This design was run with modified .lib files in place of the original ASAP7 PDK's. Gate delays, capacitances and power were changed (see the excerpt below), so these are not the results of the original ASAP7. The PDK's .lef, .gds and wire RC files are unchanged.

===== src/rtl/nand_pkg.sv =====
// ----------------------------------------------------------------------------
// nand_pkg
// Shared constants and types for the nand_gate block.
//   DEF_WIDTH / DEF_CNT_W : default operand width and pattern-counter width.
//   pat_e                 : lane-0 input pattern {a[0], b[0]}, used to index
//                           the four coverage counters.
// ----------------------------------------------------------------------------
package nand_pkg;

    localparam int DEF_WIDTH = 1;
    localparam int DEF_CNT_W = 16;

    typedef enum logic [1:0] {
        PAT_00 = 2'b00,
        PAT_01 = 2'b01,
        PAT_10 = 2'b10,
        PAT_11 = 2'b11
    } pat_e;

    localparam int NUM_PAT = 4;

endpackage : nand_pkg


===== src/rtl/nand_gate_if.sv =====
// ----------------------------------------------------------------------------
// nand_gate_if
// Groups the operand, qualifier and result signals of nand_gate.
//   a, b       : operands (WIDTH bits)
//   in_valid   : qualifies a/b for the registered path and the counters
//   clr_cnt    : synchronous clear of all pattern counters
//   y          : combinational ~(a & b)
//   y_q        : registered NAND result
//   out_valid  : in_valid delayed one cycle
//   cnt_00..11 : saturating hit counts of the lane-0 pattern {a[0], b[0]}
// The master modport drives operands; the slave modport is the gate itself.
// ----------------------------------------------------------------------------
interface nand_gate_if
    import nand_pkg::*;
#(
    parameter int WIDTH = DEF_WIDTH,
    parameter int CNT_W = DEF_CNT_W
) ();

    logic [WIDTH-1:0] a;
    logic [WIDTH-1:0] b;
    logic             in_valid;
    logic             clr_cnt;
    logic [WIDTH-1:0] y;
    logic [WIDTH-1:0] y_q;
    logic             out_valid;
    logic [CNT_W-1:0] cnt_00;
    logic [CNT_W-1:0] cnt_01;
    logic [CNT_W-1:0] cnt_10;
    logic [CNT_W-1:0] cnt_11;

    modport master (
        output a, b, in_valid, clr_cnt,
        input  y, y_q, out_valid, cnt_00, cnt_01, cnt_10, cnt_11
    );

    modport slave (
        input  a, b, in_valid, clr_cnt,
        output y, y_q, out_valid, cnt_00, cnt_01, cnt_10, cnt_11
    );

endinterface : nand_gate_if


===== src/rtl/nand_sat_counter.sv =====
// ----------------------------------------------------------------------------
// nand_sat_counter
// CNT_W-bit up counter that sticks at its maximum value instead of wrapping.
//   clk   : rising-edge clock
//   rst_n : asynchronous active-low reset, clears count
//   inc   : add one on this edge (ignored once saturated)
//   clr   : synchronous clear; wins over a simultaneous inc
//   count : current value
// ----------------------------------------------------------------------------
module nand_sat_counter #(
    parameter int CNT_W = 16
) (
    input  logic             clk,
    input  logic             rst_n,
    input  logic             inc,
    input  logic             clr,
    output logic [CNT_W-1:0] count
);

    localparam logic [CNT_W-1:0] CNT_MAX = {CNT_W{1'b1}};

    // NOTE: state registers use non-blocking assignments so every flop samples
    // pre-edge values regardless of process evaluation order.
    always_ff @(posedge clk or negedge rst_n) begin
        if (!rst_n) begin
            count <= '0;
        end else if (clr) begin
            count <= '0;
        end else if (inc && (count != CNT_MAX)) begin
            count <= count + CNT_W'(1);
        end
    end

endmodule : nand_sat_counter


===== src/rtl/nand_gate.sv =====
// ----------------------------------------------------------------------------
// nand_gate
// Bitwise NAND with a one-stage registered copy and lane-0 coverage counters.
//   clk   : rising-edge clock
//   rst_n : asynchronous active-low reset (y_q -> all ones, out_valid -> 0,
//           counters -> 0); y is unaffected by reset
//   bus   : nand_gate_if slave modport (operands, results, counters)
// y is purely combinational. y_q loads the NAND result on valid edges and
// holds otherwise. Each valid edge bumps the counter selected by
// {a[0], b[0]}; clr_cnt zeroes all counters and drops that cycle's hit.
// ----------------------------------------------------------------------------
module nand_gate
    import nand_pkg::*;
#(
    parameter int WIDTH = DEF_WIDTH,
    parameter int CNT_W = DEF_CNT_W
) (
    input  logic        clk,
    input  logic        rst_n,
    nand_gate_if.slave  bus
);

    logic [WIDTH-1:0] nand_val;
    logic [WIDTH-1:0] y_q_r;
    logic             out_valid_r;
    pat_e             pat;
    logic [NUM_PAT-1:0] hit;
    logic [CNT_W-1:0] cnt [NUM_PAT];

    // NAND lanes: zero latency, independent of clock, reset and qualifiers.
    assign nand_val = ~(bus.a & bus.b);
    assign bus.y    = nand_val;

    // Registered path: y_q resets to all ones, matching NAND of all-zero
    // operands, so downstream logic sees a legal value before the first load.
    always_ff @(posedge clk or negedge rst_n) begin
        if (!rst_n) begin
            y_q_r       <= '1;
            out_valid_r <= 1'b0;
        end else begin
            out_valid_r <= bus.in_valid;
            if (bus.in_valid) begin
                y_q_r <= nand_val;
            end
        end
    end

    assign bus.y_q       = y_q_r;
    assign bus.out_valid = out_valid_r;

    // Pattern decode. An unknown a[0]/b[0] matches no item and falls to the
    // default, so no counter moves on X operands.
    assign pat = pat_e'({bus.a[0], bus.b[0]});

    // NOTE: combinational blocks assign every output a default first so no
    // path through the block leaves a value unassigned (no latch).
    always_comb begin
        hit = '0;
        if (bus.in_valid) begin
            case (pat)
                PAT_00:  hit[PAT_00] = 1'b1;
                PAT_01:  hit[PAT_01] = 1'b1;
                PAT_10:  hit[PAT_10] = 1'b1;
                PAT_11:  hit[PAT_11] = 1'b1;
                default: hit = '0;
            endcase
        end
    end

    for (genvar i = 0; i < NUM_PAT; i++) begin : g_cnt
        nand_sat_counter #(
            .CNT_W (CNT_W)
        ) u_cnt (
            .clk   (clk),
            .rst_n (rst_n),
            .inc   (hit[i]),
            .clr   (bus.clr_cnt),
            .count (cnt[i])
        );
    end

    assign bus.cnt_00 = cnt[PAT_00];
    assign bus.cnt_01 = cnt[PAT_01];
    assign bus.cnt_10 = cnt[PAT_10];
    assign bus.cnt_11 = cnt[PAT_11];

endmodule : nand_gate


===== src/flat_wrapper.sv =====
// flat-port wrapper written by rule: the top's interface ports become plain ports
module nand_gate_flat import nand_pkg::*;
#(
    parameter int WIDTH = DEF_WIDTH,
    parameter int CNT_W = DEF_CNT_W
)
  (clk, rst_n, bus_a, bus_b, bus_in_valid, bus_clr_cnt, bus_y, bus_y_q, bus_out_valid, bus_cnt_00, bus_cnt_01, bus_cnt_10, bus_cnt_11);
  nand_gate_if #(.WIDTH(WIDTH), .CNT_W(CNT_W)) bus_i ();
  input  logic clk;
  input  logic rst_n;
  input wire logic [$bits(bus_i.a)-1:0] bus_a;
  input wire logic [$bits(bus_i.b)-1:0] bus_b;
  input wire logic [$bits(bus_i.in_valid)-1:0] bus_in_valid;
  input wire logic [$bits(bus_i.clr_cnt)-1:0] bus_clr_cnt;
  output wire logic [$bits(bus_i.y)-1:0] bus_y;
  output wire logic [$bits(bus_i.y_q)-1:0] bus_y_q;
  output wire logic [$bits(bus_i.out_valid)-1:0] bus_out_valid;
  output wire logic [$bits(bus_i.cnt_00)-1:0] bus_cnt_00;
  output wire logic [$bits(bus_i.cnt_01)-1:0] bus_cnt_01;
  output wire logic [$bits(bus_i.cnt_10)-1:0] bus_cnt_10;
  output wire logic [$bits(bus_i.cnt_11)-1:0] bus_cnt_11;
  assign bus_i.a = bus_a;
  assign bus_i.b = bus_b;
  assign bus_i.in_valid = bus_in_valid;
  assign bus_i.clr_cnt = bus_clr_cnt;
  assign bus_y = bus_i.y;
  assign bus_y_q = bus_i.y_q;
  assign bus_out_valid = bus_i.out_valid;
  assign bus_cnt_00 = bus_i.cnt_00;
  assign bus_cnt_01 = bus_i.cnt_01;
  assign bus_cnt_10 = bus_i.cnt_10;
  assign bus_cnt_11 = bus_i.cnt_11;
  nand_gate #(.WIDTH(WIDTH), .CNT_W(CNT_W)) u_core (.clk(clk), .rst_n(rst_n), .bus(bus_i));
endmodule

===== config.mk =====
export PLATFORM = asap7
export DESIGN_NAME = nand_gate_flat
export DESIGN_NICKNAME = d
export VERILOG_FILES = /design/src/rtl/nand_pkg.sv /design/src/rtl/nand_gate_if.sv /design/src/rtl/nand_sat_counter.sv /design/src/rtl/nand_gate.sv /design/src/flat_wrapper.sv
export SDC_FILE = /design/constraint.sdc
export NUM_CORES = 1
export LEC_CHECK = 0
export ABC_AREA = 1
export ABC_CLOCK_PERIOD_IN_PS = 570
export BC_NLDM_LIB_FILES = /design/modified/asap7sc7p5t_AO_RVT_FF_nldm_211120.lib /design/modified/asap7sc7p5t_INVBUF_RVT_FF_nldm_220122.lib /design/modified/asap7sc7p5t_OA_RVT_FF_nldm_211120.lib /design/modified/asap7sc7p5t_SIMPLE_RVT_FF_nldm_211120.lib /design/modified/asap7sc7p5t_SEQ_RVT_FF_nldm_220123.lib
export BUFFER_PORTS_ARGS = -buffer_cell BUFx3_ASAP7_75t_R
export CORE_MARGIN = 1
export CORE_UTILIZATION = 50
export CORNER = BC
export CTS_CLUSTER_SIZE = 16
export DETAILED_ROUTE_END_ITERATION = 10
export PLACE_DENSITY = 0.72
export SYNTH_ARGS = -nofsm -noshare
export SYNTH_HDL_FRONTEND = slang
export SYNTH_SLANG_ARGS = --single-unit
export TNS_END_PERCENT = 10

===== constraint.sdc =====
# times in ps, capacitances in fF
create_clock -name clk -period 570 [get_ports clk]
set_input_delay 57 -clock clk [delete_from_list [all_inputs] [get_ports clk]]
set_output_delay 57 -clock clk [all_outputs]
set_load 0.5 [all_outputs]

===== asap7_excerpts/config.mk =====
# Excerpt of asap7/config.mk
# The design's config.mk overrides what is set with ?=.
export DONT_USE_CELLS          = *x1p*_ASAP7* *xp*_ASAP7*
export DONT_USE_CELLS          += SDF* ICG*
export MIN_ROUTING_LAYER       ?= M2
export MIN_CLK_ROUTING_LAYER   ?= M4
export MAX_ROUTING_LAYER       ?= M7

===== asap7_excerpts/tech.lef =====
# Excerpt of asap7/lef/asap7_tech_1x_201209.lef
LAYER M1
  TYPE ROUTING ;
  DIRECTION VERTICAL ;
  PITCH 0.036 ;
  WIDTH 0.018 ;
END M1
LAYER M2
  TYPE ROUTING ;
  DIRECTION HORIZONTAL ;
  WIDTH 0.018 ;
  PITCH 0.045 0.036 ;
END M2
LAYER M3
  TYPE ROUTING ;
  DIRECTION VERTICAL ;
  PITCH 0.036 ;
  WIDTH 0.018 ;
END M3
LAYER M4
  TYPE ROUTING ;
  DIRECTION HORIZONTAL ;
  PITCH 0.048 ;
  WIDTH 0.024 ;
END M4
LAYER M5
  TYPE ROUTING ;
  DIRECTION VERTICAL ;
  PITCH 0.048 ;
  WIDTH 0.024 ;
END M5
LAYER M6
  TYPE ROUTING ;
  DIRECTION HORIZONTAL ;
  PITCH 0.064 ;
  WIDTH 0.032 ;
END M6
LAYER M7
  TYPE ROUTING ;
  DIRECTION VERTICAL ;
  PITCH 0.064 ;
  WIDTH 0.032 ;
  TYPE ROUTING ;
  DIRECTION VERTICAL ;
END M7
# Excerpt of asap7/lef/asap7sc7p5t_28_R_1x_220121a.lef
SITE asap7sc7p5t
  CLASS CORE ;
  SIZE 0.054 BY 0.270 ;
END asap7sc7p5t

===== asap7_excerpts/setRC.tcl =====
# Excerpt of asap7/setRC.tcl
# kohm/um and fF/um, for estimates until the routed wires are extracted.
set_layer_rc -layer M2 -resistance 4.62311E-02 -capacitance 1.84542E-01
set_layer_rc -layer M3 -resistance 3.63251E-02 -capacitance 1.53955E-01
set_layer_rc -layer M4 -resistance 2.03083E-02 -capacitance 1.89434E-01
set_layer_rc -layer M5 -resistance 1.93005E-02 -capacitance 1.71593E-01
set_layer_rc -layer M6 -resistance 1.18619E-02 -capacitance 1.76146E-01
set_layer_rc -layer M7 -resistance 1.25311E-02 -capacitance 1.47030E-01
set_wire_rc -signal -resistance 3.23151E-02 -capacitance 1.73323E-01
set_wire_rc -clock -resistance 5.13971E-02 -capacitance 1.44549E-01

===== asap7_excerpts/modified/cells.lib =====
/* modified .lib: these are not the original PDK's values */
/* Excerpt of the modified library that the flow read. It holds, for a selection of cell families,
   the type with the most instances after synthesis of run 1. It also covers part of the worst setup
   path after synthesis of run 1. Delay tables are given for some arcs of that path, cut to the rows
   and columns near its slews and loads. Further tables are examples, with their first few index
   points only. Units and nominal conditions, the same in each file, are given once. Everything else
   is left out. */
/* /design/modified/asap7sc7p5t_AO_RVT_FF_nldm_211120.lib (modified) */
library (asap7sc7p5t_AO_RVT_FF_nldm_211120) {
  delay_model : table_lookup;
  capacitive_load_unit (1,ff);
  leakage_power_unit : "1pW";
  time_unit : "1ps";
  voltage_unit : "1V";
  input_threshold_pct_fall : 50;
  input_threshold_pct_rise : 50;
  nom_voltage : 0.77;
  output_threshold_pct_fall : 50;
  output_threshold_pct_rise : 50;
  slew_lower_threshold_pct_fall : 10;
  slew_lower_threshold_pct_rise : 10;
  slew_upper_threshold_pct_fall : 90;
  slew_upper_threshold_pct_rise : 90;
  lu_table_template (delay_template_7x7_x1) {
    variable_1 : input_net_transition;
    variable_2 : total_output_net_capacitance;
  }
  cell (AOI21x1_ASAP7_75t_R) {
    area : 0.11664;
    leakage_power () {
      value : 40.3963;
    }
    pin (Y) {
      direction : output;
      function : "(!A1 * !B) + (!A2 * !B)";
      timing () {
        related_pin : "A1";
        timing_sense : negative_unate;
        timing_type : combinational;
        cell_rise (delay_template_7x7_x1) {
          index_1 ("20, 40");
          index_2 ("5.76, 11.52, 23.04");
          values ( \
            "20.3344, 33.0239, 58.1217", \
            "24.1568, 36.9649, 62.1193" \
          );
        }
      }
    }
    pin (A1) {
      direction : input;
      capacitance : 1.43816;
    }
    pin (A2) {
      direction : input;
      capacitance : 1.26413;
    }
    pin (B) {
      direction : input;
      capacitance : 1.44028;
    }
  }
}
/* /design/modified/asap7sc7p5t_INVBUF_RVT_FF_nldm_220122.lib (modified) */
library (asap7sc7p5t_INVBUF_RVT_FF_nldm_211120) {
  lu_table_template (delay_template_7x7_x1) {
    variable_1 : input_net_transition;
    variable_2 : total_output_net_capacitance;
  }
  cell (BUFx3_ASAP7_75t_R) {
    area : 0.08748;
    leakage_power () {
      value : 93.9348;
    }
    pin (Y) {
      direction : output;
      function : "A";
      timing () {
        related_pin : "A";
        timing_sense : positive_unate;
        timing_type : combinational;
        cell_rise (delay_template_7x7_x1) {
          index_1 ("5, 10, 20");
          index_2 ("1.44, 2.88, 5.76");
          values ( \
            "13.8029, 15.7921, 19.2405", \
            "15.6221, 17.5853, 21.0206", \
            "18.8323, 20.8191, 24.2693" \
          );
        }
      }
    }
    pin (A) {
      direction : input;
      capacitance : 0.832216;
    }
  }
  cell (INVx1_ASAP7_75t_R) {
    area : 0.04374;
    leakage_power () {
      value : 16.6343;
    }
    pin (Y) {
      direction : output;
      function : "!A";
      timing () {
        related_pin : "A";
        timing_sense : negative_unate;
        timing_type : combinational;
        cell_rise (delay_template_7x7_x1) {
          index_1 ("5, 10, 20");
          index_2 ("0.72, 1.44");
          values ( \
            "3.4492, 4.76071", \
            "4.43076, 5.87751", \
            "5.81985, 7.74158" \
          );
        }
      }
    }
    pin (A) {
      direction : input;
      capacitance : 0.929854;
    }
  }
}
/* /design/modified/asap7sc7p5t_OA_RVT_FF_nldm_211120.lib (modified) */
library (asap7sc7p5t_OA_RVT_FF_nldm_211120) {
  lu_table_template (delay_template_7x7_x1) {
    variable_1 : input_net_transition;
    variable_2 : total_output_net_capacitance;
  }
  cell (OAI21x1_ASAP7_75t_R) {
    area : 0.11664;
    leakage_power () {
      value : 38.4613;
    }
    pin (Y) {
      direction : output;
      function : "(!A1 * !A2) + (!B)";
      timing () {
        related_pin : "A1";
        timing_sense : negative_unate;
        timing_type : combinational;
        cell_rise (delay_template_7x7_x1) {
          index_1 ("20, 40");
          index_2 ("0.72, 1.44");
          values ( \
            "9.42994, 11.3193", \
            "12.1971, 14.6548" \
          );
        }
      }
    }
    pin (A1) {
      direction : input;
      capacitance : 1.17725;
    }
    pin (A2) {
      direction : input;
      capacitance : 1.02497;
    }
    pin (B) {
      direction : input;
      capacitance : 1.30995;
    }
  }
}
/* /design/modified/asap7sc7p5t_SIMPLE_RVT_FF_nldm_211120.lib (modified) */
library (asap7sc7p5t_SIMPLE_RVT_FF_nldm_250407) {
  lu_table_template (delay_template_7x7) {
    variable_1 : input_net_transition;
    variable_2 : total_output_net_capacitance;
  }
  power_lut_template (power_template_7x7) {
    variable_1 : input_transition_time;
    variable_2 : total_output_net_capacitance;
  }
  cell (AND2x2_ASAP7_75t_R) {
    area : 0.08748;
    cell_leakage_power : 43.867;
    leakage_power () {
      value : 43.867;
    }
    pin (Y) {
      direction : output;
      function : "(A * B)";
      timing () {
        related_pin : "A";
        timing_sense : positive_unate;
        timing_type : combinational;
        cell_rise (delay_template_7x7) {
          index_1 ("5, 10");
          index_2 ("1.44, 2.88");
          values ( \
            "12.3142, 14.4228", \
            "13.1362, 15.2427" \
          );
        }
      }
    }
    pin (A) {
      direction : input;
      capacitance : 0.537251;
    }
    pin (B) {
      direction : input;
      capacitance : 0.54816;
    }
  }
  cell (NAND2x1_ASAP7_75t_R) {
    area : 0.08748;
    cell_leakage_power : 44.5439;
    leakage_power () {
      value : 44.5439;
    }
    pin (Y) {
      direction : output;
      function : "(!A) + (!B)";
      internal_power () {
        related_pin : "B";
        rise_power (power_template_7x7) {
          index_1 ("5, 10");
          index_2 ("0.72, 1.44, 2.88");
          values ( \
            "0.282301, 0.308647, 0.332752", \
            "0.257475, 0.280333, 0.306919" \
          );
        }
      }
    }
    pin (A) {
      direction : input;
      capacitance : 1.44583;
    }
    pin (B) {
      direction : input;
      capacitance : 1.44794;
    }
  }
  cell (NAND2x2_ASAP7_75t_R) {
    area : 0.1458;
    pin (Y) {
      direction : output;
      function : "(!A) + (!B)";
      timing () {
        related_pin : "A";
        timing_sense : negative_unate;
        timing_type : combinational;
        cell_rise (delay_template_7x7) {
          index_1 ("20, 40");
          index_2 ("2.88, 5.76");
          values ( \
            "9.23259, 11.8231", \
            "12.2864, 15.6645" \
          );
        }
      }
    }
    pin (A) {
      direction : input;
      capacitance : 2.81278;
    }
    pin (B) {
      direction : input;
      capacitance : 2.97716;
    }
  }
  cell (NOR2x1_ASAP7_75t_R) {
    area : 0.08748;
    cell_leakage_power : 17.4317;
    leakage_power () {
      value : 17.4317;
    }
    pin (Y) {
      direction : output;
      function : "(!A * !B)";
      internal_power () {
        related_pin : "B";
        rise_power (power_template_7x7) {
          index_1 ("5, 10, 20");
          index_2 ("0.72, 1.44, 2.88");
          values ( \
            "0.606088, 0.620095, 0.63136", \
            "0.590515, 0.602131, 0.617439", \
            "0.587763, 0.593657, 0.603419" \
          );
        }
      }
    }
    pin (A) {
      direction : input;
      capacitance : 1.28554;
    }
    pin (B) {
      direction : input;
      capacitance : 1.30294;
    }
  }
  cell (NOR2x2_ASAP7_75t_R) {
    area : 0.1458;
    pin (Y) {
      direction : output;
      function : "(!A * !B)";
      timing () {
        related_pin : "A";
        timing_sense : negative_unate;
        timing_type : combinational;
        cell_fall (delay_template_7x7) {
          index_1 ("5, 10, 20, 40, 80");
          index_2 ("2.88, 5.76, 11.52, 23.04, 46.08");
          values ( \
            "6.46176, 9.024, 14.046, 24.0027, 43.8754", \
            "7.59573, 10.1729, 15.21, 25.1903, 45.0552", \
            "9.6348, 12.497, 17.5717, 27.5633, 47.4654", \
            "12.4383, 16.1521, 22.193, 32.3504, 52.2405", \
            "16.1703, 21.0572, 28.9792, 41.4384, 61.8553" \
          );
        }
      }
      timing () {
        related_pin : "B";
        timing_sense : negative_unate;
        timing_type : combinational;
        cell_fall (delay_template_7x7) {
          index_1 ("20, 40, 80, 160");
          index_2 ("5.76, 11.52, 23.04, 46.08");
          values ( \
            "11.6526, 16.7825, 26.7898, 46.6645", \
            "14.8983, 21.2555, 31.5359, 51.4529", \
            "19.257, 27.6449, 40.4601, 61.0185", \
            "24.9684, 36.0874, 52.9407, 78.8315" \
          );
        }
      }
    }
    pin (A) {
      direction : input;
      capacitance : 2.48781;
    }
    pin (B) {
      direction : input;
      capacitance : 2.62736;
    }
  }
  cell (OR4x1_ASAP7_75t_R) {
    area : 0.10206;
    cell_leakage_power : 40.9741;
    leakage_power () {
      value : 40.9741;
    }
    pin (Y) {
      direction : output;
      function : "(A) + (B) + (C) + (D)";
      timing () {
        related_pin : "A";
        timing_sense : positive_unate;
        timing_type : combinational;
        cell_rise (delay_template_7x7) {
          index_1 ("5, 10");
          index_2 ("0.72, 1.44, 2.88");
          values ( \
            "7.45113, 8.98959, 11.8749", \
            "8.51577, 10.0561, 12.9498" \
          );
        }
      }
    }
    pin (A) {
      direction : input;
      capacitance : 0.670069;
    }
    pin (B) {
      direction : input;
      capacitance : 0.625918;
    }
    pin (C) {
      direction : input;
      capacitance : 0.624581;
    }
    pin (D) {
      direction : input;
      capacitance : 0.643052;
    }
  }
  cell (TIEHIx1_ASAP7_75t_R) {
    area : 0.04374;
    cell_leakage_power : 0.319993;
    leakage_power () {
      value : 0.319993;
    }
    pin (H) {
      direction : output;
      function : "1";
    }
  }
  cell (XOR2x2_ASAP7_75t_R) {
    area : 0.16038;
    cell_leakage_power : 58.3564;
    leakage_power () {
      value : 58.3564;
    }
    pin (Y) {
      direction : output;
      function : "(A * !B) + (!A * B)";
      timing () {
        related_pin : "A";
        timing_sense : non_unate;
        timing_type : combinational;
        cell_rise (delay_template_7x7) {
          index_1 ("5, 10, 20");
          index_2 ("1.44, 2.88, 5.76");
          values ( \
            "27.6957, 30.7953, 36.0718", \
            "29.4549, 32.5595, 37.8349", \
            "32.5145, 35.6217, 40.9005" \
          );
        }
      }
    }
    pin (A) {
      direction : input;
      capacitance : 0.946035;
    }
    pin (B) {
      direction : input;
      capacitance : 1.02765;
    }
  }
}
/* /design/modified/asap7sc7p5t_SEQ_RVT_FF_nldm_220123.lib (modified) */
library (asap7sc7p5t_SEQ_RVT_FF_nldm_220123) {
  lu_table_template (delay_template_7x7) {
    variable_1 : input_net_transition;
    variable_2 : total_output_net_capacitance;
  }
  power_lut_template (passive_power_template_7x1) {
    variable_1 : input_transition_time;
  }
  cell (DFFASRHQNx1_ASAP7_75t_R) {
    area : 0.37908;
    leakage_power () {
      value : 141.097;
    }
    pin (QN) {
      direction : output;
      function : "IQN";
      timing () {
        related_pin : "CLK";
        timing_sense : non_unate;
        timing_type : rising_edge;
        cell_rise (delay_template_7x7) {
          index_1 ("5, 10");
          index_2 ("5.76, 11.52");
          values ( \
            "66.0604, 85.4868", \
            "67.8611, 87.3311" \
          );
        }
      }
    }
    pin (CLK) {
      direction : input;
      capacitance : 0.538373;
      internal_power () {
        when : "(!D * !RESETN * !SETN * !QN)";
        rise_power (passive_power_template_7x1) {
          index_1 ("5, 10, 20");
          values ( \
            "0.618825, 0.609871, 0.601198" \
          );
        }
      }
    }
    pin (D) {
      direction : input;
      capacitance : 0.667069;
    }
    pin (RESETN) {
      direction : input;
      capacitance : 0.859113;
    }
    pin (SETN) {
      direction : input;
      capacitance : 1.24597;
    }
    ff (IQN,IQNN) {
      clear : "!SETN";
      clocked_on : "CLK";
      next_state : "!D";
      preset : "!RESETN";
    }
  }
}

The following results are with the modified .lib, not the original.
# Word-level counts from Yosys, hierarchy flattened
# Index checks and enable logic that the tools add are counted.
# word_totals
ff_bits	66
in_bits	6
out_inout_bits	67
wordCells	41
# op_classes
add_sub_neg	4
n_eq_ne	7
n_mux	13
bitwise	2
reduce_logical	9
# op_table
cell	count
16-bit 2-to-1 mux	8
16-bit by 1-bit adder with 16-bit output, second input constant	4
16-bit != test, second input constant	4
2-bit nonzero test	4
2-bit equality test, second input constant	2
1-bit logical AND	4
1-bit 2-to-1 mux	4
4-bit 2-to-1 mux	1
2-bit by 1-bit equality test with 1-bit output, second input constant	1
2-bit logical NOT	1
1-bit bitwise AND	1
1-bit inverter	1

# Logic depth before layout (Yosys ltp)
# Gate-level depths: netlist of run 1.
# logic_depth
ltp_word	6
mapped_depth	9
mapped_depth_nobuf	8

# Hierarchy
# From an unflattened synthesis of run 1, not the netlist that was laid out.
# hier_totals
cells_unflattened	680
area_unflattened_um2	85.410
# modules_own_cells
mod	instances	cells_each	area_each_um2	seq_area_each_um2
nand_sat_counter	4	166	20.864	6.065
nand_gate	1	16	1.954	0.758

# Worst setup path before layout of run 1
# OpenSTA, ideal clock, no wires.
# synth_path
path_type	register to register
startpoint	register u_core.g_cnt[3].u_cnt.count[0]
endpoint	register u_core.g_cnt[3].u_cnt.count[11]
t_arrival_ps	183.9
required_ps	552.1
setup_slack_ps	368.1
path_stages_with_launch	7
n_path_buf	0
period_less_slack_ps	201.9
cell_sequence	DFFASRHQNx1 NOR2x2 NAND2x2 NOR2x2 AOI21x1 NOR2x2 OAI21x1
# synth_between
elab_chain_len	3
elab_cells_between_ends	6
# synth_lines
item	line	rtl
start: declaration	nand_sat_counter.sv:17	output logic [CNT_W-1:0] count
start signal: assignment	nand_sat_counter.sv:30	count <= count + CNT_W'(1);
16-bit by 1-bit adder with 16-bit output or 16-bit != test (tied branches)	nand_sat_counter.sv:30, nand_sat_counter.sv:29	
16-bit 2-to-1 mux or 1-bit logical AND (tied branches)	nand_sat_counter.sv:29	end else if (inc && (count != CNT_MAX)) begin
16-bit 2-to-1 mux or 2-bit nonzero test (tied branches)	-	
# Several ways; a longest one is shown, not always the timed one. The select of a mux whose other input is x is not followed.
# A chain may end at the register's enable or synchronous reset.

# Worst setup path after layout of run 1
# layout_path
startpoint	register u_core.g_cnt[1].u_cnt.count[1]
endpoint	register u_core.g_cnt[1].u_cnt.count[14]
# layout_between
elab_chain_len	3
elab_cells_between_ends	6
# layout_lines
item	line
start: declaration	nand_sat_counter.sv:17
start signal: assignment	nand_sat_counter.sv:30
16-bit by 1-bit adder with 16-bit output or 16-bit != test (tied branches)	nand_sat_counter.sv:30, nand_sat_counter.sv:29
16-bit 2-to-1 mux or 1-bit logical AND (tied branches)	nand_sat_counter.sv:29
16-bit 2-to-1 mux or 2-bit nonzero test (tied branches)	-
# Several ways; a longest one is shown, not always the timed one. The select of a mux whose other input is x is not followed.

# Cells and area after synthesis of run 1, for the excerpt's cell types
# synth_cell_usage
cell_type	count	area_um2
NAND2x1	145	12.685
NOR2x1	113	9.885
INVx1	106	4.636
DFFASRHQNx1	66	25.019
OAI21x1	66	7.698
AOI21x1	24	2.799
XOR2x2	15	2.406
AND2x2	7	0.612
NOR2x2	5	0.729
BUFx3	5	0.437
NAND2x2	4	0.583
OR4x1	2	0.204
TIEHIx1	1	0.044
other types (11)	63	8.938
all cells	622	76.676

# Slew, load and delay along the worst setup path after synthesis of run 1
# OpenSTA, ideal clock, no wires.
# synth_path_start
path_type	register to register
launch_clock_arrival_ps	0.0
# synth_path_arcs
cell_type	arc	edges	input_transition_ps	fanout	load_cap_fF	arc_delay_ps
DFFASRHQNx1	CLK -> QN	rise -> rise	0.0	5	7.24	69.2
NOR2x2	A -> Y	rise -> fall	61.6	3	5.12	17.8
NAND2x2	A -> Y	fall -> rise	20.8	3	4.52	10.9
NOR2x2	A -> Y	rise -> fall	13.3	10	13.53	17.7
AOI21x1	A1 -> Y	fall -> rise	28.4	6	10.39	32.2
NOR2x2	B -> Y	rise -> fall	55.4	9	12.81	25.0
OAI21x1	A1 -> Y	fall -> rise	33.2	1	0.67	11.1
# synth_path_end
t_arrival_ps	183.9
required_ps	552.1
setup_slack_ps	368.1

The following results are with the modified .lib, not the original.
==> results.sh, run 1 <==
export IMPL_run_status="complete, no violations"
export IMPL_synth_ff_latch_count=66
export IMPL_crit_fanout=12
export IMPL_worstSetupStartpointType="flip-flop"
export IMPL_max_slew_worst_pin_slew_ps=204
export IMPL_power_switching_share=0.214
export IMPL_clock_power_share=0.513
export IMPL_cts_num_sinks=66
export IMPL_final_antenna_net_count=0
export IMPL_synthesis_area_per_instance_um2=0.123
export IMPL_portion_of_synthesized_cell_area_occupied_by_the_leading_cell_type=0.326
export IMPL_grt_setup_unrepaired="false"
export IMPL_grt_residual_overflow=0
export IMPL_maximum_level_of_the_cts_h_tree=3
export IMPL_maximum_count_of_clock_buffers_along_a_single_path=2
export IMPL_rr_startpoint="u_core.g_cnt[1].u_cnt.count[1]$_DFFE_PN0P_"
export IMPL_post_synth_instance_area_um2=76.7
export IMPL_final_setup_violation_count=0
export IMPL_die_h_um=14.4
export IMPL_synthArstFlopShare=1.00
export IMPL_cp_data_arrival_time_ps=290
export IMPL_grt_first_pass_wirelength_um=2410
export IMPL_yosysMostFrequentCell="NAND2x1_ASAP7_75t_R"
export IMPL_floorplan_initialDensity=0.513
export IMPL_internal_reg_to_reg_setup_slack_ps=322
export IMPL_nets=765
export IMPL_worst_skew_pair_late_latency_ps=59
export IMPL_postSynth_topFlopCell="DFFASRHQNx1_ASAP7_75t_R"
export IMPL_yosys_warnings=1
export IMPL_setup_worst_path_class="reg -> reg"
export IMPL_power_per_cell_area_mw_per_mm2=5230
export IMPL_clkTransAtPathRegs_ps=20
export IMPL_yosys_area_top_type="DFFASRHQNx1_ASAP7_75t_R"
export IMPL_drt_iter0_drc=98
export IMPL_internal_power_w=0.000369
export IMPL_chain_of_cells_forming_the_critical_path="NOR2x1, NAND2x1, NOR2x1, AOI21x1, NOR2x1, OAI21x1"
export IMPL_min_period_over_period=0.434
export IMPL_drt_pass1_iter_count=3
export IMPL_chipWidth_um=14.4
export IMPL_synth_cell_type_count=24
export IMPL_clock_root_buffer="BUFx4_ASAP7_75t_R"
export IMPL_netlist_instances=622
export IMPL_antenna_cells_inserted=0
export IMPL_worst_r2r_path_depth=6
export IMPL_cts_inserted_buffers=9
export IMPL_grt_start_max_net_pins=67
export IMPL_critPathMostFrequentCell="NOR2x1_ASAP7_75t_R"
export IMPL_cts_tree="done"
export IMPL_timing_hold_violations_final=0
export IMPL_period_minus_slack_ps=248
export IMPL_drt_wirelength_per_cell_um=1.67
export IMPL_switching_power_w=0.000100
export IMPL_drive_above_1_share=0.169
export IMPL_p_seq_frac=0.389
export IMPL_area_delta_synth_final_pct=17.0
export IMPL_vias_in_the_first_global_route=5077
export IMPL_totalWireLength_um=1430
export IMPL_cpLargestDelayFamily="simple AND/OR/NAND/NOR gates"
export IMPL_dpl_hpwl_um=1090
export IMPL_combinational_share_of_power=0.098
export IMPL_worstHoldPathCells=2
export IMPL_synth_top_cells_by_area="DFFASRHQNx1_ASAP7_75t_R, NAND2x1_ASAP7_75t_R, NOR2x1_ASAP7_75t_R"
export IMPL_biggest_cell_delay_along_the_critical_path_ps=67
export IMPL_final_setup_tns_ps=0
export IMPL_worst_path_max_delay_cell="DFFASRHQNx1_ASAP7_75t_R"
export IMPL_slew_limit_headroom=0.362
export IMPL_ir_drop_v=0.00168
export IMPL_worst_hold_path_type="in -> reg"
export IMPL_critical_path_n_buffers_inverters=0
export IMPL_synth_yosys_seq_area_share=0.326
export IMPL_worst_ep_required_time_ps=612
export IMPL_max_cap_violations=0
export IMPL_core_area_um2=150
export IMPL_io_pin_count=73
export IMPL_total_leakage_power_nw=27.1
export IMPL_cts_resized=0
export IMPL_fillerInstances=881
export IMPL_routed_via_count=5276
export IMPL_holdCritStartpoint="bus_in_valid"
export IMPL_placement_row_count=45
export IMPL_finClkSkew_ps=3.69
export IMPL_design_die_area_um2=207
export IMPL_grtUsageTotal=0.0885
export IMPL_dpl_cell_area_um2=87.6
export IMPL_setup_ws_ps=322
export IMPL_pre_cts_slack_ps=298
export IMPL_io_buffer_count=72
export IMPL_worst_hold_path_endpoint="u_core.bus.out_valid$_DFF_PN0_"
export IMPL_kind_of_end_point_of_the_critical_path="flip-flop"
export IMPL_detail_route_vias_per_cell=6.18
export IMPL_synthTopCellsByCount="NAND2x1_ASAP7_75t_R, NOR2x1_ASAP7_75t_R, INVx1_ASAP7_75t_R"
export IMPL_reg2reg_to="u_core.g_cnt[1].u_cnt.count[14]$_DFFE_PN0P_"
export IMPL_layout_cell_area_non_filler_um2=89.7
export IMPL_route_detailed_drc=0
export IMPL_slew_violations=0
export IMPL_maxClockFrequency_mhz=4040
export IMPL_gp_congestion=0.502
state kept, by name, indices dropped and copies added, names as in the netlist:
register and cells:
u_core.bus.out_valid 1, u_core.bus.y_q 1, u_core.g_cnt.u_cnt.count 64
routing by layer:
metal  wire (µm)  GRT usage  vias up
M2           565      0.205     2898
M6             0          0        0
M7             0          0        -
M5            38     0.0276        0
M4           106     0.0244       50
M3           714      0.176      227
M1             -          -     2101
how the worst max path moves through the flow:
stage / to / slack, ps / startpoint / cells after the start
2_1_floorplan: u_core.g_cnt[3].u_cnt.count[11]$_DFFE_PN0P_ / 368 / u_core.g_cnt[3].u_cnt.count[0]$_DFFE_PN0P_ / 6
3_3_place_gp: u_core.g_cnt[2].u_cnt.count[8]$_DFFE_PN0P_ / 303 / bus_clr_cnt / 5
3_5_place_dp: u_core.g_cnt[2].u_cnt.count[8]$_DFFE_PN0P_ / 298 / bus_clr_cnt / 6
4_1_cts: u_core.g_cnt[1].u_cnt.count[14]$_DFFE_PN0P_ / 324 / u_core.g_cnt[1].u_cnt.count[1]$_DFFE_PN0P_ / 6
5_1_grt: u_core.g_cnt[1].u_cnt.count[14]$_DFFE_PN0P_ / 316 / u_core.g_cnt[1].u_cnt.count[1]$_DFFE_PN0P_ / 6
6_report: u_core.g_cnt[1].u_cnt.count[14]$_DFFE_PN0P_ / 322 / u_core.g_cnt[1].u_cnt.count[1]$_DFFE_PN0P_ / 6
layout by cell type, fill, tap and decap left out, drive strengths merged:
| cell | count |
|---|---|
| NOR2 | 118 |
| NAND2 | 149 |
| OR4 | 2 |
| INV | 108 |
| AND3 | 2 |
| BUF | 90 |
| AO21 | 1 |
| NAND3 | 43 |
| OAI21 | 66 |
| TIEHI | 66 |
| OR2 | 1 |
| AOI21 | 24 |
| DFFASRHQN | 66 |
| OA21 | 4 |
| AND2 | 7 |
| NOR3 | 2 |
| XOR2 | 15 |
repair_timing:
action | CTS | global route
setup buffers | 0 | 0
endpoints found under the hold margin | 1 | 0
hold buffers | 1 | 0
kinds of logic (layout without fill, tap and decap cells):
| family | count (synthesis) | count (layout) | share of synthesized area |
|---|---|---|---|
| AND/OR/NAND/NOR | 324 | 324 | 0.420 |
| buffers and inverters | 121 | 198 | 0.0787 |
| AO/OA/AOI/OAI | 95 | 95 | 0.143 |
| flip-flops | 66 | 66 | 0.326 |
| XOR/XNOR | 15 | 15 | 0.0314 |
| other | 1 | 66 | 0.000570 |
stage by stage:
step           total power, W  cells   util  hold WS, ps
2_1_floorplan        0.000222    687      -         26.6
3_3_place_gp         0.000232    836  0.583         48.8
3_5_place_dp         0.000234    837  0.586         48.7
4_1_cts              0.000472    854  0.600         12.9
5_1_grt              0.000479    854  0.600         11.3
6_report             0.000469    854  0.600         14.4
cell type report:
cell class | instances | area, µm² | share of cell area
inverters | 108 | 4.80 | 0.0535
repair buffers | 74 | 6.81 | 0.0759
tie cells | 66 | 2.89 | 0.0322
multi-input cells | 434 | 45.6 | 0.508
clock buffers | 16 | 2.01 | 0.0224
flip-flops and latches | 66 | 25.0 | 0.279
well taps | 90 | 2.62 | 0.0292
power by group through the flow:
stage          Clock [W]  Combinational (W)  Sequential (W)
3_5_place_dp           0          0.0000456        0.000189
4_1_cts         0.000243          0.0000460        0.000183
3_3_place_gp           0          0.0000437        0.000189
6_report        0.000241          0.0000459        0.000183
5_1_grt         0.000248          0.0000480        0.000183
2_1_floorplan          0          0.0000337        0.000189
Power figures use the tool's default switching activity.
==> run 2: changes to the inputs <==
- ABC_AREA: 1 -> 0
- ABC_CLOCK_PERIOD_IN_PS: 570 -> 200
- PLACE_DENSITY: 0.72 -> 0.76
- clock period: 570 -> 200 ps (I/O delays scaled with it)
The following results are with the modified .lib, not the original.
==> run 2 against run 1 <==
  * Critical path type unchanged
  * Setup slack lost 320 ps
  * Hold slack worse by 4.9 ps
  * Clock power is 60% higher
  * Largest cell class is now flip-flops and latches
  * Utilization is 7.0 points higher
  * Design area down 21%
  * Synthesized cell count down 37%
==> results.sh, run 2 <==
export IMPL_clock_root_buffer="BUFx2_ASAP7_75t_R"
export IMPL_routed_via_count=4241
export IMPL_seq_area_um2=25.0
export IMPL_internal_reg_to_reg_setup_slack_ps=5
export IMPL_internal_power_w=0.000770
export IMPL_slew_violations=0
export IMPL_grt_residual_overflow=0
export IMPL_grtUsageTotal=0.0939
export IMPL_finClkSkew_ps=4.70
export IMPL_drive_above_1_share=0.348
export IMPL_kind_of_end_point_of_the_critical_path="flip-flop"
export IMPL_clkTransAtPathRegs_ps=29
export IMPL_max_cap_violations=0
export IMPL_worst_skew_pair_late_latency_ps=57
export IMPL_run_status="complete, no violations"
export IMPL_antenna_cells_inserted=0
export IMPL_drt_pass1_iter_count=3
export IMPL_rr_startpoint="u_core.g_cnt[0].u_cnt.count[9]$_DFFE_PN0P_"
export IMPL_crit_fanout=7
export IMPL_yosys_area_top_type="DFFASRHQNx1_ASAP7_75t_R"
export IMPL_synth_ff_latch_count=66
export IMPL_placed_cells=643
export IMPL_largest_reg_flops=64
export IMPL_combinational_share_of_power=0.100
export IMPL_cts_inserted_buffers=9
export IMPL_gp_congestion=0.544
export IMPL_maximum_level_of_the_cts_h_tree=3
export IMPL_area_delta_synth_final_pct=31.8
export IMPL_timing_hold_violations_final=0
export IMPL_holdCritStartpoint="bus_b"
export IMPL_routed_length_on_m3_um=568
export IMPL_drt_wirelength_per_cell_um=1.69
export IMPL_setup_worst_path_class="reg -> reg"
export IMPL_core_area_um2=106
export IMPL_maxClockFrequency_mhz=5120
export IMPL_chipWidth_um=12.4
export IMPL_p_seq_frac=0.513
export IMPL_worst_r2r_path_depth=5
export IMPL_setup_ws_ps=4.59
export IMPL_io_buffer_count=72
export IMPL_power_per_cell_area_mw_per_mm2=14100
export IMPL_drt_iter0_drc=133
export IMPL_max_slew_worst_pin_slew_ps=116
export IMPL_period_minus_slack_ps=195
export IMPL_route_layer_m2_wl_um=396
export IMPL_worst_setup_path_endpoint="u_core.g_cnt[0].u_cnt.count[0]$_DFFE_PN0P_"
export IMPL_yosysMostFrequentCell="INVx1_ASAP7_75t_R"
export IMPL_dpl_hpwl_um=857
export IMPL_maximum_count_of_clock_buffers_along_a_single_path=2
export IMPL_detail_route_vias_per_cell=6.33
export IMPL_post_synth_instance_area_um2=53.8
export IMPL_yosys_warnings=1
export IMPL_nets=597
export IMPL_slew_limit_headroom=0.637
export IMPL_synth_cell_type_count=28
export IMPL_final_instance_count_excl_fill=670
export IMPL_reg2reg_to="u_core.g_cnt[0].u_cnt.count[0]$_DFFE_PN0P_"
export IMPL_synthesis_area_per_instance_um2=0.138
export IMPL_io_pin_count=73
export IMPL_cts_num_sinks=66
export IMPL_vias_in_the_first_global_route=4114
export IMPL_synth_top_cells_by_area="DFFASRHQNx1_ASAP7_75t_R, INVx1_ASAP7_75t_R, AND3x1_ASAP7_75t_R"
export IMPL_grt_setup_unrepaired="false"
export IMPL_final_setup_violation_count=0
export IMPL_switching_power_w=0.000228
export IMPL_cts_resized=0
export IMPL_route_detailed_drc=0
export IMPL_ir_drop_v=0.00566
export IMPL_total_leakage_power_nw=25.2
export IMPL_routed_m4_length_um=121
export IMPL_portion_of_synthesized_cell_area_occupied_by_the_leading_cell_type=0.465
export IMPL_synthArstFlopShare=1.00
export IMPL_power_switching_share=0.228
export IMPL_crit_path_start="u_core.g_cnt[0].u_cnt.count[9]$_DFFE_PN0P_"
export IMPL_synthTopCellsByCount="INVx1_ASAP7_75t_R, DFFASRHQNx1_ASAP7_75t_R, AND3x1_ASAP7_75t_R"
export IMPL_design_die_area_um2=153
export IMPL_min_period_over_period=0.977
export IMPL_final_antenna_net_count=0
export IMPL_synth_yosys_seq_area_share=0.465
export IMPL_grt_first_pass_wirelength_um=1860
export IMPL_die_h_um=12.4
export IMPL_worst_ep_required_time_ps=242
export IMPL_cp_data_arrival_time_ps=238
export IMPL_area_of_the_multi_input_gates_um2=24.7
export IMPL_fillerInstances=593
export IMPL_totalWireLength_um=1130
export IMPL_floorplan_initialDensity=0.508
export IMPL_netlist_instances=390
export IMPL_mostFrequentLayoutCell="BUFx3_ASAP7_75t_R"
export IMPL_commonest_cells_after_routing_fill_and_taps_aside="BUFx3_ASAP7_75t_R, INVx1_ASAP7_75t_R, DFFASRHQNx1_ASAP7_75t_R, TIEHIx1_ASAP7_75t_R, AND3x1_ASAP7_75t_R"
export IMPL_largest_register="u_core.g_cnt.u_cnt.count"
export IMPL_worstSetupStartpointType="flip-flop"
export IMPL_cts_tree="done"
export IMPL_worst_hold_path_type="in -> reg"
export IMPL_postSynth_topFlopCell="DFFASRHQNx1_ASAP7_75t_R"
export IMPL_totalPowerFinal_w=0.000998
export IMPL_placement_row_count=38
export IMPL_clock_power_share=0.387
export IMPL_grt_start_max_net_pins=27
export IMPL_pre_cts_slack_ps=13.8
run 2: cell count changes in the layout (fill, tap and decap cells not counted), moves of 21 or more:
cell / delta
AND3x1_ASAP7_75t_R: +33
BUFx2_ASAP7_75t_R: +21
BUFx3_ASAP7_75t_R: +49
INVx1_ASAP7_75t_R: -32
NAND2x1_ASAP7_75t_R: -128
NAND3x1_ASAP7_75t_R: -42
NOR2x1_ASAP7_75t_R: -96
OAI21x1_ASAP7_75t_R: -56
OR3x1_ASAP7_75t_R: +27
run 2: per-layer routing:
metal	up-vias	part of all wire	GRT usage
M7	-	0	0
M6	0	0	0
M5	0	0.041	0.0351
M4	49	0.11	0.0276
M3	275	0.50	0.197
M2	2283	0.35	0.200
M1	1634	-	-
run 2: how the worst min path moves through the flow:
| stage | to | slack [ps] | cells after the start |
|---|---|---|---|
| finish | u_core.g_cnt[0].u_cnt.count[5]$_DFFE_PN0P_ | 9 | 5 |
| global route | u_core.g_cnt[2].u_cnt.count[15]$_DFFE_PN0P_ | 6 | 5 |
| CTS | u_core.g_cnt[0].u_cnt.count[5]$_DFFE_PN0P_ | 7 | 5 |
| detailed placement | u_core.bus.out_valid$_DFF_PN0_ | 28 | 1 |
| global placement | u_core.bus.out_valid$_DFF_PN0_ | 28 | 1 |
| floorplan | u_core.bus.y_q$_DFFE_PN1P_ | -10 | 0 |
run 2: layout make-up:
| class | count | share of cell area |
|---|---|---|
| clock buffers | 14 | 0.0158 |
| flip-flops and latches | 66 | 0.353 |
| repair buffers | 135 | 0.166 |
| inverters | 73 | 0.0450 |
| multi-input cells | 240 | 0.349 |
| well taps | 76 | 0.0313 |
| tie cells | 66 | 0.0407 |
run 2: worst max-delay path, stage by stage (launching register included):
cell and delay, ps:
DFFASRHQNx1_ASAP7_75t_R 70, OR4x1_ASAP7_75t_R 32, NOR3x1_ASAP7_75t_R 19, AO21x1_ASAP7_75t_R 20
XNOR2x2_ASAP7_75t_R 26, AND2x2_ASAP7_75t_R 12
run 2: power by group through the flow:
stage	sequential, W	clock [W]	combinational, W
after CTS	0.000512	0.000389	0.0000997
final	0.000512	0.000386	0.000100
after floorplan	0.000531	0	0.0000492
after global routing	0.000513	0.000406	0.000105
after detailed placement	0.000530	0	0.0000902
after global placement	0.000530	0	0.0000898
run 2: logic make-up (layout without fill, tap and decap cells):
group / Yosys count / count (layout) / synth area share
AO/OA/AOI/OAI: 46 / 46 / 0.0957
XOR/XNOR: 18 / 18 / 0.0550
buffers and inverters: 83 / 222 / 0.0745
flip-flops: 66 / 66 / 0.465
other: 1 / 66 / 0.000813
AND/OR/NAND/NOR: 176 / 176 / 0.309
run 2: metrics by stage:
stage	util	hold WS [ps]	cell area [µm²]	setup TNS, ps
3_5_place_dp	0.650	28.1	68.8	0
2_1_floorplan	-	-10.4	56.6	-3.34
3_3_place_gp	0.650	27.9	68.8	0
6_report	0.670	9.48	70.9	0
4_1_cts	0.669	6.76	70.8	0
5_1_grt	0.670	5.95	70.9	0
run 2: what timing repair did:
item | 4_1_cts | 5_1_grt
setup buffers | 0 | 1
hold buffers | 12 | 0
setup endpoints to repair | 0 | 1
endpoints found under the hold margin | 53 | 0
==> run 3: changes to the inputs <==
- ABC_CLOCK_PERIOD_IN_PS: 200 -> 230
- PLACE_DENSITY: 0.76 -> 0.74
- clock period: 200 -> 230 ps (I/O delays scaled with it)
The following results are with the modified .lib, not the original.
==> run 3 against run 2 <==
  * Clock-buffer cell count up 1
  * Total power up 6.6%
  * Sequential share of layout area up 1.3 points
  * Clock skew up 0.077 ps
  * Utilization down 2.4 points
  * Sequential power down 13%
  * Highest routed layer unchanged
==> results.sh, run 3 (synthesis gave the netlist of run 2 again) <==
export IMPL_run_status="complete, no violations"
export IMPL_internal_reg_to_reg_setup_slack_ps=31
export IMPL_crit_fanout=6
export IMPL_dpl_hpwl_um=800
export IMPL_final_setup_violation_count=0
export IMPL_cpLargestDelayFamily="simple AND/OR/NAND/NOR gates"
export IMPL_timing_hold_violations_final=0
export IMPL_worst_hold_path_type="in -> reg"
export IMPL_min_period_over_period=0.866
export IMPL_power_switching_share=0.196
export IMPL_worst_r2r_path_depth=5
export IMPL_drt_pass1_iter_count=4
export IMPL_nets=561
export IMPL_worstSetupStartpointType="flip-flop"
export IMPL_setup_worst_path_class="reg -> reg"
export IMPL_rr_startpoint="u_core.g_cnt[3].u_cnt.count[7]$_DFFE_PN0P_"
export IMPL_detail_route_vias_per_cell=6.43
export IMPL_mostFrequentLayoutCell="BUFx3_ASAP7_75t_R"
export IMPL_commonest_cells_after_routing_fill_and_taps_aside="BUFx3_ASAP7_75t_R, INVx1_ASAP7_75t_R, DFFASRHQNx1_ASAP7_75t_R, TIEHIx1_ASAP7_75t_R, AND3x1_ASAP7_75t_R"
export IMPL_antenna_cells_inserted=0
export IMPL_critical_path_depth=5
export IMPL_grt_first_pass_wirelength_um=1760
export IMPL_biggest_cell_delay_along_the_critical_path_ps=66
export IMPL_design_die_area_um2=153
export IMPL_gp_congestion=0.555
export IMPL_worst_path_max_delay_cell="DFFASRHQNx1_ASAP7_75t_R"
export IMPL_largest_register="u_core.g_cnt.u_cnt.count"
export IMPL_drt_iter0_drc=80
export IMPL_grt_start_max_net_pins=37
export IMPL_route_detailed_drc=0
export IMPL_worst_hold_path_endpoint="u_core.g_cnt[2].u_cnt.count[15]$_DFFE_PN0P_"
export IMPL_maximum_count_of_clock_buffers_along_a_single_path=2
export IMPL_cts_setup_buffers=0
export IMPL_total_leakage_power_nw=21.7
export IMPL_critical_path_n_buffers_inverters=0
export IMPL_maximum_level_of_the_cts_h_tree=3
export IMPL_worstHoldPathCells=5
export IMPL_period_minus_slack_ps=199
export IMPL_combinational_share_of_power=0.076
export IMPL_ir_drop_v=0.00717
export IMPL_layout_cell_area_non_filler_um2=68.4
export IMPL_kind_of_end_point_of_the_critical_path="flip-flop"
export IMPL_io_pin_count=73
export IMPL_cts_inserted_buffers=9
export IMPL_core_area_um2=106
export IMPL_grt_residual_overflow=0
export IMPL_holdCritStartpoint="bus_b"
export IMPL_routed_via_count=4083
export IMPL_reg2reg_to="u_core.g_cnt[3].u_cnt.count[1]$_DFFE_PN0P_"
export IMPL_finClkSkew_ps=4.78
export IMPL_die_h_um=12.4
export IMPL_drive_above_1_share=0.308
export IMPL_clock_power_share=0.504
export IMPL_final_setup_tns_ps=0
export IMPL_slew_violations=0
export IMPL_worst_skew_pair_late_latency_ps=58
export IMPL_clock_root_buffer="BUFx2_ASAP7_75t_R"
export IMPL_cts_tree="done"
export IMPL_final_antenna_net_count=0
export IMPL_clkTransAtPathRegs_ps=29
export IMPL_chipWidth_um=12.4
export IMPL_p_seq_frac=0.419
export IMPL_cp_data_arrival_time_ps=242
export IMPL_max_slew_worst_pin_slew_ps=164
export IMPL_max_cap_violations=0
export IMPL_dpl_cell_area_um2=65.7
export IMPL_drt_wirelength_per_cell_um=1.70
export IMPL_totalWireLength_um=1080
export IMPL_worst_ep_required_time_ps=273
export IMPL_power_per_cell_area_mw_per_mm2=15600
export IMPL_io_buffer_count=72
export IMPL_switching_power_w=0.000208
export IMPL_cts_num_sinks=66
export IMPL_area_delta_synth_final_pct=27.2
export IMPL_vias_in_the_first_global_route=3933
export IMPL_floorplan_initialDensity=0.508
export IMPL_maxClockFrequency_mhz=5020
export IMPL_chain_of_cells_forming_the_critical_path="OR5x1, OR3x1, OA211x2, XNOR2x2, AND2x2"
export IMPL_grt_setup_unrepaired="false"
export IMPL_largest_reg_flops=64
export IMPL_slew_limit_headroom=0.488
export IMPL_grtUsageTotal=0.0885
export IMPL_placement_row_count=38
export IMPL_internal_power_w=0.000856
## run 3: cell count changes in the layout (fill, tap and decap cells not counted), sizes merged
cell	previous run	this run
BUF	149	114
## run 3: how the worst max path moves through the flow
stage                                                          start                                           to  slack [ps]
final                     u_core.g_cnt[3].u_cnt.count[7]$_DFFE_PN0P_   u_core.g_cnt[3].u_cnt.count[1]$_DFFE_PN0P_          31
after floorplan           u_core.g_cnt[0].u_cnt.count[1]$_DFFE_PN0P_  u_core.g_cnt[0].u_cnt.count[10]$_DFFE_PN0P_          25
after detailed placement  u_core.g_cnt[0].u_cnt.count[4]$_DFFE_PN0P_  u_core.g_cnt[0].u_cnt.count[10]$_DFFE_PN0P_          36
after global routing      u_core.g_cnt[3].u_cnt.count[5]$_DFFE_PN0P_   u_core.g_cnt[3].u_cnt.count[1]$_DFFE_PN0P_          25
after global placement    u_core.g_cnt[0].u_cnt.count[4]$_DFFE_PN0P_  u_core.g_cnt[0].u_cnt.count[10]$_DFFE_PN0P_          38
after CTS                 u_core.g_cnt[0].u_cnt.count[4]$_DFFE_PN0P_  u_core.g_cnt[0].u_cnt.count[10]$_DFFE_PN0P_          31
## run 3: routing by layer
| layer | global-route usage | wire length, µm |
|---|---|---|
| M7 | 0 | 0 |
| M6 | 0 | 0 |
| M5 | 0.0359 | 46 |
| M4 | 0.0255 | 103 |
| M3 | 0.180 | 534 |
| M2 | 0.194 | 393 |
## run 3: stage by stage
stage | instances | setup WS (ps) | hold WS (ps) | total power, W | util
after floorplan | 455 | 25.0 | -7.43 | 0.000504 | -
after global placement | 608 | 38.2 | 30.9 | 0.000534 | 0.621
after detailed placement | 608 | 36.4 | 31.0 | 0.000535 | 0.621
after CTS | 635 | 31.3 | 8.80 | 0.00107 | 0.646
after global routing | 635 | 25.2 | 7.60 | 0.00109 | 0.646
final | 635 | 30.8 | 11.1 | 0.00106 | 0.646
## run 3: worst min-delay path, stage by stage
cell	delay, ps
BUFx2_ASAP7_75t_R	13
BUFx3_ASAP7_75t_R	23
OR3x1_ASAP7_75t_R	10
OR5x1_ASAP7_75t_R	12
AOI21x1_ASAP7_75t_R	6
## run 3: timing repair
item	4_1_cts	5_1_grt
hold buffers	12	0
resized for setup	0	0
hold endpoints to repair	51	0
## run 3: cell type report
| cell class | count | area, µm² |
|---|---|---|
| flip-flops and latches | 66 | 25.0 |
| inverters | 73 | 3.19 |
| clock buffers | 15 | 1.82 |
| well taps | 76 | 2.22 |
| tie cells | 66 | 2.89 |
| multi-input cells | 240 | 24.7 |
| fillers | 609 | 37.4 |
| repair buffers | 99 | 8.54 |
## run 3: power groups by stage
stage | Clock (W) | Sequential [W] | Combinational (W)
floorplan | 0 | 0.000462 | 0.0000428
CTS | 0.000541 | 0.000446 | 0.0000816
global placement | 0 | 0.000461 | 0.0000732
global route | 0.000555 | 0.000446 | 0.0000856
detailed placement | 0 | 0.000461 | 0.0000734
finish | 0.000537 | 0.000446 | 0.0000814
